**src/rtl/fpu_result_queue_if.sv**
```systemverilog
// Producer and consumer handshake bundle for fpu_result_queue.
// The slave modport is the queue side. The master modport is the side that drives results in and takes them out.
interface fpu_result_queue_if;
  logic        in_valid;
  logic        in_ready;
  logic [31:0] in_result;
  logic        in_error;
  logic        in_overflow;
  logic        out_valid;
  logic        out_ready;
  logic [31:0] out_result;
  logic        out_error;
  logic        out_overflow;

  modport slave (
    input  in_valid, in_result, in_error, in_overflow, out_ready,
    output in_ready, out_valid, out_result, out_error, out_overflow
  );

  modport master (
    output in_valid, in_result, in_error, in_overflow, out_ready,
    input  in_ready, out_valid, out_result, out_error, out_overflow
  );
endinterface

```
**src/rtl/fpu_result_queue.sv**
```systemverilog
// Registered FIFO output stage for the FPU subtractor, with sticky exception flags.
// Optional macro FPU_RESULT_FTZ_EN: subnormal results are flushed to zero and sticky_underflow is added.
module fpu_result_queue #(
  parameter int DEPTH = 4,
  parameter int CW    = 3
) (
  input  logic          clk,
  input  logic          rst_n,
  fpu_result_queue_if.slave q,
  output logic [CW-1:0] count,
  input  logic          flag_clear,
  output logic          sticky_error,
  output logic          sticky_overflow,
  output logic          sticky_nan,
  output logic          sticky_inf
`ifdef FPU_RESULT_FTZ_EN
  ,
  output logic          sticky_underflow
`endif
);
  localparam int PW = $clog2(DEPTH);
  localparam logic [PW-1:0] PTR_ONE  = PW'(1);
  localparam logic [CW-1:0] CNT_ONE  = CW'(1);
  localparam logic [CW-1:0] CNT_FULL = CW'(DEPTH);
  localparam logic [CW-1:0] CNT_ZERO = CW'(0);

  function automatic logic is_nan(input logic [31:0] r);
    return (r[30:23] == 8'hFF) && (r[22:0] != 23'h000000);
  endfunction

  function automatic logic is_inf(input logic [31:0] r);
    return (r[30:23] == 8'hFF) && (r[22:0] == 23'h000000);
  endfunction

  function automatic logic is_subnormal(input logic [31:0] r);
    return (r[30:23] == 8'h00) && (r[22:0] != 23'h000000);
  endfunction

  // Each entry is {result, error, overflow}.
  logic [33:0]   mem_r [DEPTH];
  logic [PW-1:0] wr_ptr_r;
  logic [PW-1:0] rd_ptr_r;
  logic [CW-1:0] count_r;
  logic          sticky_error_r;
  logic          sticky_overflow_r;
  logic          sticky_nan_r;
  logic          sticky_inf_r;
  logic          in_ready_s;
  logic          out_valid_s;
  logic          push_s;
  logic          pop_s;
  logic [31:0]   wr_data_s;

  assign in_ready_s  = (count_r != CNT_FULL);
  assign out_valid_s = (count_r != CNT_ZERO);
  assign push_s      = q.in_valid & in_ready_s;
  assign pop_s       = out_valid_s & q.out_ready;

  // Select the result value that is stored and classified.
  always_comb begin
    wr_data_s = q.in_result;
`ifdef FPU_RESULT_FTZ_EN
    if (is_subnormal(q.in_result)) begin
      wr_data_s = {q.in_result[31], 31'h00000000};
    end else begin
      wr_data_s = q.in_result;
    end
`endif
  end

  // Storage array. Entries are not reset because the pointers and count decide which entries are valid.
  always_ff @(posedge clk) begin
    if (push_s) begin
      mem_r[wr_ptr_r] <= {wr_data_s, q.in_error, q.in_overflow};
    end
  end

  // Pointer and occupancy state. The pointers wrap naturally at DEPTH.
  always_ff @(posedge clk or negedge rst_n) begin
    if (!rst_n) begin
      wr_ptr_r <= {PW{1'b0}};
      rd_ptr_r <= {PW{1'b0}};
      count_r  <= CNT_ZERO;
    end else begin
      if (push_s) wr_ptr_r <= wr_ptr_r + PTR_ONE;
      else        wr_ptr_r <= wr_ptr_r;
      if (pop_s)  rd_ptr_r <= rd_ptr_r + PTR_ONE;
      else        rd_ptr_r <= rd_ptr_r;
      case ({push_s, pop_s})
        2'b10:   count_r <= count_r + CNT_ONE;
        2'b01:   count_r <= count_r - CNT_ONE;
        default: count_r <= count_r;
      endcase
    end
  end

  // Sticky flags. A setting push overrides flag_clear on the same edge.
  always_ff @(posedge clk or negedge rst_n) begin
    if (!rst_n) begin
      sticky_error_r    <= 1'b0;
      sticky_overflow_r <= 1'b0;
      sticky_nan_r      <= 1'b0;
      sticky_inf_r      <= 1'b0;
    end else begin
      sticky_error_r    <= (sticky_error_r    & ~flag_clear) | (push_s & q.in_error);
      sticky_overflow_r <= (sticky_overflow_r & ~flag_clear) | (push_s & q.in_overflow);
      sticky_nan_r      <= (sticky_nan_r      & ~flag_clear) | (push_s & is_nan(wr_data_s));
      sticky_inf_r      <= (sticky_inf_r      & ~flag_clear) | (push_s & is_inf(wr_data_s));
    end
  end

`ifdef FPU_RESULT_FTZ_EN
  logic sticky_underflow_r;

  // Underflow is detected on the raw input, before it is flushed to zero.
  always_ff @(posedge clk or negedge rst_n) begin
    if (!rst_n) begin
      sticky_underflow_r <= 1'b0;
    end else begin
      sticky_underflow_r <= (sticky_underflow_r & ~flag_clear) | (push_s & is_subnormal(q.in_result));
    end
  end

  assign sticky_underflow = sticky_underflow_r;
`endif

  // Head entry goes to the consumer. The output is forced to zero when the queue is empty.
  always_comb begin
    if (out_valid_s) begin
      {q.out_result, q.out_error, q.out_overflow} = mem_r[rd_ptr_r];
    end else begin
      {q.out_result, q.out_error, q.out_overflow} = 34'h000000000;
    end
  end

  assign q.in_ready       = in_ready_s;
  assign q.out_valid      = out_valid_s;
  assign count            = count_r;
  assign sticky_error     = sticky_error_r;
  assign sticky_overflow  = sticky_overflow_r;
  assign sticky_nan       = sticky_nan_r;
  assign sticky_inf       = sticky_inf_r;
endmodule

```
**src/flat_wrapper.sv**
```systemverilog
// flat-port wrapper written by rule: the top's interface ports become plain ports
module fpu_result_queue_flat 
#(
  parameter int DEPTH = 4,
  parameter int CW    = 3
)
  (clk, rst_n, count, flag_clear, sticky_error, sticky_overflow, sticky_nan, sticky_inf, q_in_valid, q_in_result, q_in_error, q_in_overflow, q_out_ready, q_in_ready, q_out_valid, q_out_result, q_out_error, q_out_overflow);
  fpu_result_queue_if q_i ();
  input  logic clk;
  input  logic rst_n;
  output logic [CW-1:0] count;
  input  logic flag_clear;
  output logic sticky_error;
  output logic sticky_overflow;
  output logic sticky_nan;
  output logic sticky_inf;
  input wire logic [$bits(q_i.in_valid)-1:0] q_in_valid;
  input wire logic [$bits(q_i.in_result)-1:0] q_in_result;
  input wire logic [$bits(q_i.in_error)-1:0] q_in_error;
  input wire logic [$bits(q_i.in_overflow)-1:0] q_in_overflow;
  input wire logic [$bits(q_i.out_ready)-1:0] q_out_ready;
  output wire logic [$bits(q_i.in_ready)-1:0] q_in_ready;
  output wire logic [$bits(q_i.out_valid)-1:0] q_out_valid;
  output wire logic [$bits(q_i.out_result)-1:0] q_out_result;
  output wire logic [$bits(q_i.out_error)-1:0] q_out_error;
  output wire logic [$bits(q_i.out_overflow)-1:0] q_out_overflow;
  assign q_i.in_valid = q_in_valid;
  assign q_i.in_result = q_in_result;
  assign q_i.in_error = q_in_error;
  assign q_i.in_overflow = q_in_overflow;
  assign q_i.out_ready = q_out_ready;
  assign q_in_ready = q_i.in_ready;
  assign q_out_valid = q_i.out_valid;
  assign q_out_result = q_i.out_result;
  assign q_out_error = q_i.out_error;
  assign q_out_overflow = q_i.out_overflow;
  fpu_result_queue #(.DEPTH(DEPTH), .CW(CW)) u_core (.clk(clk), .rst_n(rst_n), .q(q_i), .count(count), .flag_clear(flag_clear), .sticky_error(sticky_error), .sticky_overflow(sticky_overflow), .sticky_nan(sticky_nan), .sticky_inf(sticky_inf));
endmodule
```
**config.mk**
```make
export PLATFORM = ihp-sg13g2
export DESIGN_NAME = fpu_result_queue_flat
export DESIGN_NICKNAME = d
export VERILOG_FILES = /design/src/rtl/fpu_result_queue_if.sv /design/src/rtl/fpu_result_queue.sv /design/src/flat_wrapper.sv
export SDC_FILE = /design/constraint.sdc
export NUM_CORES = 1
export LEC_CHECK = 0
export ABC_AREA = 1
export CORE_AREA = 18 18 202 205
export CTS_BUF_LIST = sg13g2_buf_4 sg13g2_buf_8
export DETAILED_ROUTE_END_ITERATION = 8
export DIE_AREA = 0 0 220 223
export DONT_BUFFER_PORTS = 1
export GPL_ROUTABILITY_DRIVEN = 1
export HOLD_SLACK_MARGIN = 0.1
export PLACE_DENSITY = 0.55
export SLEW_MARGIN = 30
export SYNTH_ARGS = -nofsm -noshare
export SYNTH_HDL_FRONTEND = slang
export SYNTH_SLANG_ARGS = --single-unit
```
**constraint.sdc**
```tcl
create_clock -name clk -period 1.3 [get_ports clk]
set_input_delay 0.195 -clock clk [delete_from_list [all_inputs] [get_ports clk]]
set_output_delay 0.195 -clock clk [all_outputs]
set_load 0.01 [all_outputs]
```
After elaboration in Yosys (flattened, before gate mapping)
Memory sizes are Yosys's and may differ from the RTL's.
Cells that the tools add are included.
{ "classes": {"add_sub_neg": 4, "n_eq_ne": 4, "muxes": 6, "n_bitwise": 15, "reduce_logical": 6} }
{ "op_table": {"columns": ["op", "count"], "rows": [
  ["2-to-1 mux 32 bit", 1],
  ["logical NOT 23 bit", 1],
  ["nonzero test 23 bit", 1],
  ["AND 1 bit", 10],
  ["equality test 8 bit (second input constant)", 1],
  ["one-hot mux 3 bit (2 select lines)", 1],
  ["adder 2 x 1 -> 2 bit (second input constant)", 2],
  ["2-to-1 mux 1 bit", 4],
  ["bitwise OR 1 bit", 4],
  ["adder 3 x 1 -> 3 bit (second input constant)", 1],
  ["inequality test 3 bit (second input constant)", 1],
  ["nonzero test 3 bit", 1],
  ["subtractor 3 x 1 -> 3 bit (second input constant)", 1],
  ["equality test 2 x 1 -> 1 bit (second input constant)", 1],
  ["equality test 2 bit (second input constant)", 1],
  ["logical AND 1 bit", 2],
  ["nonzero test 2 bit", 1],
  ["NOT 1 bit", 1]
]} }
{ "word_totals": {"reg_bits": 11, "mem_bits_rw": 136, "inputBits": 39, "output_inout_bits": 43, "wordCells": 43, "memories": 1} }
{ "mem_list": {"columns": ["memory", "words", "word_bits", "read_ports", "rd_clocked_by_memory_dff", "wr", "line_no", "source"], "rows": [
  ["u_core.mem_r", 4, 34, 1, 0, 1, "fpu_result_queue.sv:40", "logic [33:0] mem_r [DEPTH];"]
]} }

Logic depth before layout (Yosys ltp)
{ "logic_depth": {"word_depth": 4, "depth_mapped": 7, "mapped_depth_nobuf": 7} }

Worst setup path after synthesis
OpenSTA, ideal clock, no wires.
{ "synth_path": {"kind": "reg2reg", "start": "register u_core.count_r[0] (netlist: u_core.count[0])", "end": "memory u_core.mem_r[1][16]", "setup_ps": 126, "arrival_ps": 865, "required_ps": 1174, "slack_ps": 309, "stages_incl_launch_ff": 8, "path_buffers": 3, "synth_period_minus_slack_ps": 991, "cell_sequence": "dfrbpq_1 -> nor2_2 -> nand2_2 -> nand4_1 -> buf_8 -> buf_16 -> buf_16 -> o21ai_1"} }
{ "synth_via": {"elab_chain_cells": 4} }
{ "synth_lines": {"columns": ["element", "line_no", "source"], "rows": [
  ["start: declaration", "fpu_result_queue.sv:43", "logic [CW-1:0] count_r;"],
  ["start signal: assignment", "fpu_result_queue.sv:90", "2'b10: count_r <= count_r + CNT_ONE;"],
  ["start signal: assignment", "fpu_result_queue.sv:91", "2'b01: count_r <= count_r - CNT_ONE;"],
  ["start signal: assignment", "fpu_result_queue.sv:92", "default: count_r <= count_r;"],
  ["inequality test 3 bit", "fpu_result_queue.sv:54", "assign in_ready_s = (count_r != CNT_FULL);"],
  ["net q_in_ready", "flat_wrapper.sv:22", "output wire logic [$bits(q_i.in_ready)-1:0] q_in_ready;"],
  ["AND 1 bit", "fpu_result_queue.sv:56", "assign push_s = q.in_valid & in_ready_s;"],
  ["2-to-1 mux 1 bit", "fpu_result_queue.sv:73", "if (push_s) begin"],
  ["2-to-1 mux 1 bit (not written as such)", "fpu_result_queue.sv:74", "mem_r[wr_ptr_r] <= {wr_data_s, q.in_error, q.in_overflow};"],
  ["end: declaration", "fpu_result_queue.sv:40", null]
]} }
The timed path passes the listed nets, and every way through them passes these cells.

Worst setup path in the final report
{ "layout_path": {"start": "register u_core.rd_ptr_r[0]", "end": "output q_out_result[12]"} }
{ "layout_via": {"elab_chain_cells": 2} }
{ "layout_lines": {"columns": ["element", "line_no", "source"], "rows": [
  ["start: declaration", "fpu_result_queue.sv:42", "logic [PW-1:0] rd_ptr_r;"],
  ["start signal: assignment", "fpu_result_queue.sv:82", "rd_ptr_r <= {PW{1'b0}};"],
  ["start signal: assignment", "fpu_result_queue.sv:87", "if (pop_s) rd_ptr_r <= rd_ptr_r + PTR_ONE;"],
  ["start signal: assignment", "fpu_result_queue.sv:88", "else rd_ptr_r <= rd_ptr_r;"],
  ["memory (4 x 34 bit)", null, null],
  ["2-to-1 mux 32 bit", "fpu_result_queue.sv:129", "if (out_valid_s) begin"],
  ["end: declaration", "flat_wrapper.sv:24", "output wire logic [$bits(q_i.out_result)-1:0] q_out_result;"]
]} }
No other way between the ends.

==> impl_metrics.py <==
metrics = {
    "status": {
        "outcome": "finished, violations left",
        "violations": "max-fanout violations",
    },
    "sta": {
        "fin_crit_sh_pct": 95.5,
        "rsz0062_at_grt": "yes",
        "drv_fanout": 1,
        "maxSlewViolCount": 0,
        "period_needed_ps": 1240,
        "hold_viol_final": 0,
        "slew_headroom_pct": 89.3,
        "finalSetupViolCount": 0,
        "max_slew.worst_pin.slew_ps": 269,
        "max_freq_mhz": 805,
        "fin_skew_ps": 3.50,
    },
    "place": {
        "gp_congestion": 0.474,
        "dp.cells": 1009,
        "place_area_um2": 14200,
        "numPortBuffers": 0,
        "place_hpwl_um": 19000,
    },
    "yosys": {
        "ys_top_cells_by_area": "dfrbpq_1, o21ai_1, nand2_1",
        "synth_cell_types": 22,
        "ys_warn_count": 1,
        "ys_seq_elements": 147,
        "syn_inst": 835,
        "yosysSeqAreaShare_pct": 54.2,
        "ys.flop_type": "dfrbpq_1",
        "avgSynthCellArea_um2": 15.9,
        "syn_area_um2": 13300,
        "synth_top_area_share_pct": 54.2,
        "synth_top_area_cell": "dfrbpq_1",
    },
    "layout": {
        "final_common_cell": "o21ai_1",
        "diodes": 0,
        "design_area_um2": 16600,
        "layout_common_cells": "o21ai_1, nand2_1, dfrbpq_1, tiehi, inv_1",
        "syn_to_final_growth_pct": 24.9,
        "fill_cells": 1970,
        "drive_above_1_share_pct": 14.5,
        "fin_cells": 1113,
        "fin_nets": 1141,
    },
    "routing": {
        "antenna_left": 0,
        "drtPass1Iterations": 4,
        "drc": 0,
        "wl_metal3_um": 11500,
        "wire_per_inst_um": 23.3,
        "via_per_inst": 5.35,
        "highest_layer": "Metal4",
        "drt-metal2-wl_um": 14100,
        "drt-total-wl_um": 26000,
        "vias": 5957,
        "wl_metal4_um": 309,
        "first_iter_violations": 254,
    },
    "worst_setup_path": {
        "slowest_delay_ps": 200,
        "worstSetupPathType": "reg2out",
        "end_kind": "output port",
        "crit_slowest_cell": "dfrbpq_2",
        "crit_chain": "inv_4, buf_16, buf_4, o21ai_1, a21oi_2",
        "arrival_ps": 1050,
        "cp_data_required_time_ps": 1110,
        "cp_top_family": "compound AO/OA/AOI/OAI gates",
        "path_buf_inv": 3,
        "worstPathMaxFanout": 8,
        "cp-start-kind": "flop",
    },
    "die": {
        "core-area_um2": 34000,
        "start_util_pct": 39.1,
        "io_pins": 82,
        "die_height_um": 223,
        "die-width_um": 220,
        "well_tap_count": 0,
        "rows": 49,
        "dieArea_um2": 49100,
    },
    "worst_hold_path": {
        "hold_class": "in2reg",
    },
    "global_route": {
        "overflow": 0,
        "antenna_found_initial": 0,
        "grt_pass1_wl_um": 40000,
        "grt_max_degree": 17,
        "grt_util_all_layers_pct": 7.17,
        "grt_pass1_vias": 6234,
    },
    "cts": {
        "clockBufferDepth": 3,
        "cts.sinks": 147,
        "cts_made_buffers": 49,
        "cts_root_buf": "buf_8",
        "cts_max_level": 5,
        "insertion_delay_ps": 300,
        "cts_tree": "built",
        "clk_pin_slew_ps": 30,
    },
    "pwr": {
        "leakagePower_uw": 1.19,
        "p_per_area_nw_per_um2": 1200,
        "ir_drop_mv": 57.7,
    },
    "run": {
        "max_cap_viol_count": 0,
    },
}
-- worst register-to-register path, stage delays in order (launching register included) --
cell and delay (ps):
dfrbpq_2 220, nor2_2 140, nand2_2 90, buf_1 120, nand2_2 60, o21ai_1 60, dlygate4sd3_1 390
-- per-stage QoR --
stage | hold WS [ps] | utilization [%] | setup slack (ps) | power, µW | TNS, ps
finish | 114 | 48.9 | 58.2 | 20000 | 0
global route | 109 | 48.9 | -44.8 | 21200 | -471
CTS | 100 | 47.9 | -4.95 | 19600 | -9.15
detailed placement | 278 | 41.8 | 131 | 14900 | 0
global placement | 275 | 41.8 | 170 | 14800 | 0
floorplan | 264 | - | 309 | 13500 | 0
-- metal layers --
metal / up-vias / global-route usage (%)
Metal5: - / 0
Metal1: 3244 / -
Metal3: 50 / 11.7
Metal4: 0 / 0.0456
Metal2: 2663 / 17.5
-- path summary, 6_finish.rpt --
check	startpoint	to	slack, ps	cells past startpoint
max reg2reg	u_core.count[0]$_DFFE_PN0P_	u_core.sticky_error$_DFF_PN0_	100	6
min	q_in_result[14]	u_core.mem_r[1][16]$_DFFE_PP_	110	2
min in group asynchronous	rst_n	u_core.sticky_overflow$_DFF_PN0_	450	1
max	u_core.rd_ptr_r[0]$_DFFE_PN0P_	q_out_result[12]	60	5
max in group asynchronous	rst_n	u_core.sticky_error$_DFF_PN0_	510	2
min reg2reg	u_core.mem_r[0][2]$_DFFE_PP_	u_core.mem_r[0][2]$_DFFE_PP_	280	2
-- state kept, by name, indices dropped and copies added (netlist names) --
register	cells
u_core.count	3
u_core.mem_r	136
u_core.rd_ptr_r	2
u_core.sticky_error	1
u_core.sticky_inf	1
u_core.sticky_nan	1
u_core.sticky_overflow	1
u_core.wr_ptr_r	2
-- synthesized netlist by cell type, types with 2 or more instances --
cell / instances
nand2_2: 3
buf_4: 11
inv_2: 2
a21oi_1: 69
nor2_1: 20
o21ai_1: 172
buf_8: 14
buf_1: 15
nor2b_1: 2
dfrbpq_1: 147
nand2b_1: 70
buf_16: 5
nand3_1: 39
nand4_1: 2
inv_1: 73
nor3_1: 3
buf_2: 13
nand2_1: 169
xnor2_1: 3
-- final cells by class --
class	count	area (µm²)	area share (%)
tie	136	987	5.95
sequential	147	7210	43.4
inverter	75	419	2.53
timing repair buffer	139	1790	10.8
clock inverter	13	70.8	0.426
clock buffer	49	1160	6.97
multi-input combinational	554	4960	29.9
-- report_power, final --
part / internal, µW / switching, µW / total [µW]
registers: 8920 / 670 / 9590
clock network: 2780 / 1480 / 4260
logic: 2620 / 3480 / 6100
total: 14300 / 5620 / 20000
-- repair_timing --
item	in CTS	in global routing
setup buffers	0	3
hold buffers	38	0
resized for setup	61	47
endpoints found under the hold margin	139	0
endpoints found under the setup margin	34	35
pin swaps	6	25
gates cloned	0	0
-- cells by family (layout without fill, tap and decap cells) --
logic type      count (synthesis)  after routing  synth area share (%)
other cells                     1            136                0.0547
compound gates                242            242                  16.6
buf+inv                       133            276                  10.2
flops                         147            147                  54.2
simple gates                  309            309                  18.6
xor+xnor                        3              3                 0.328
Note: power is estimated with default switching activity, not from simulation.
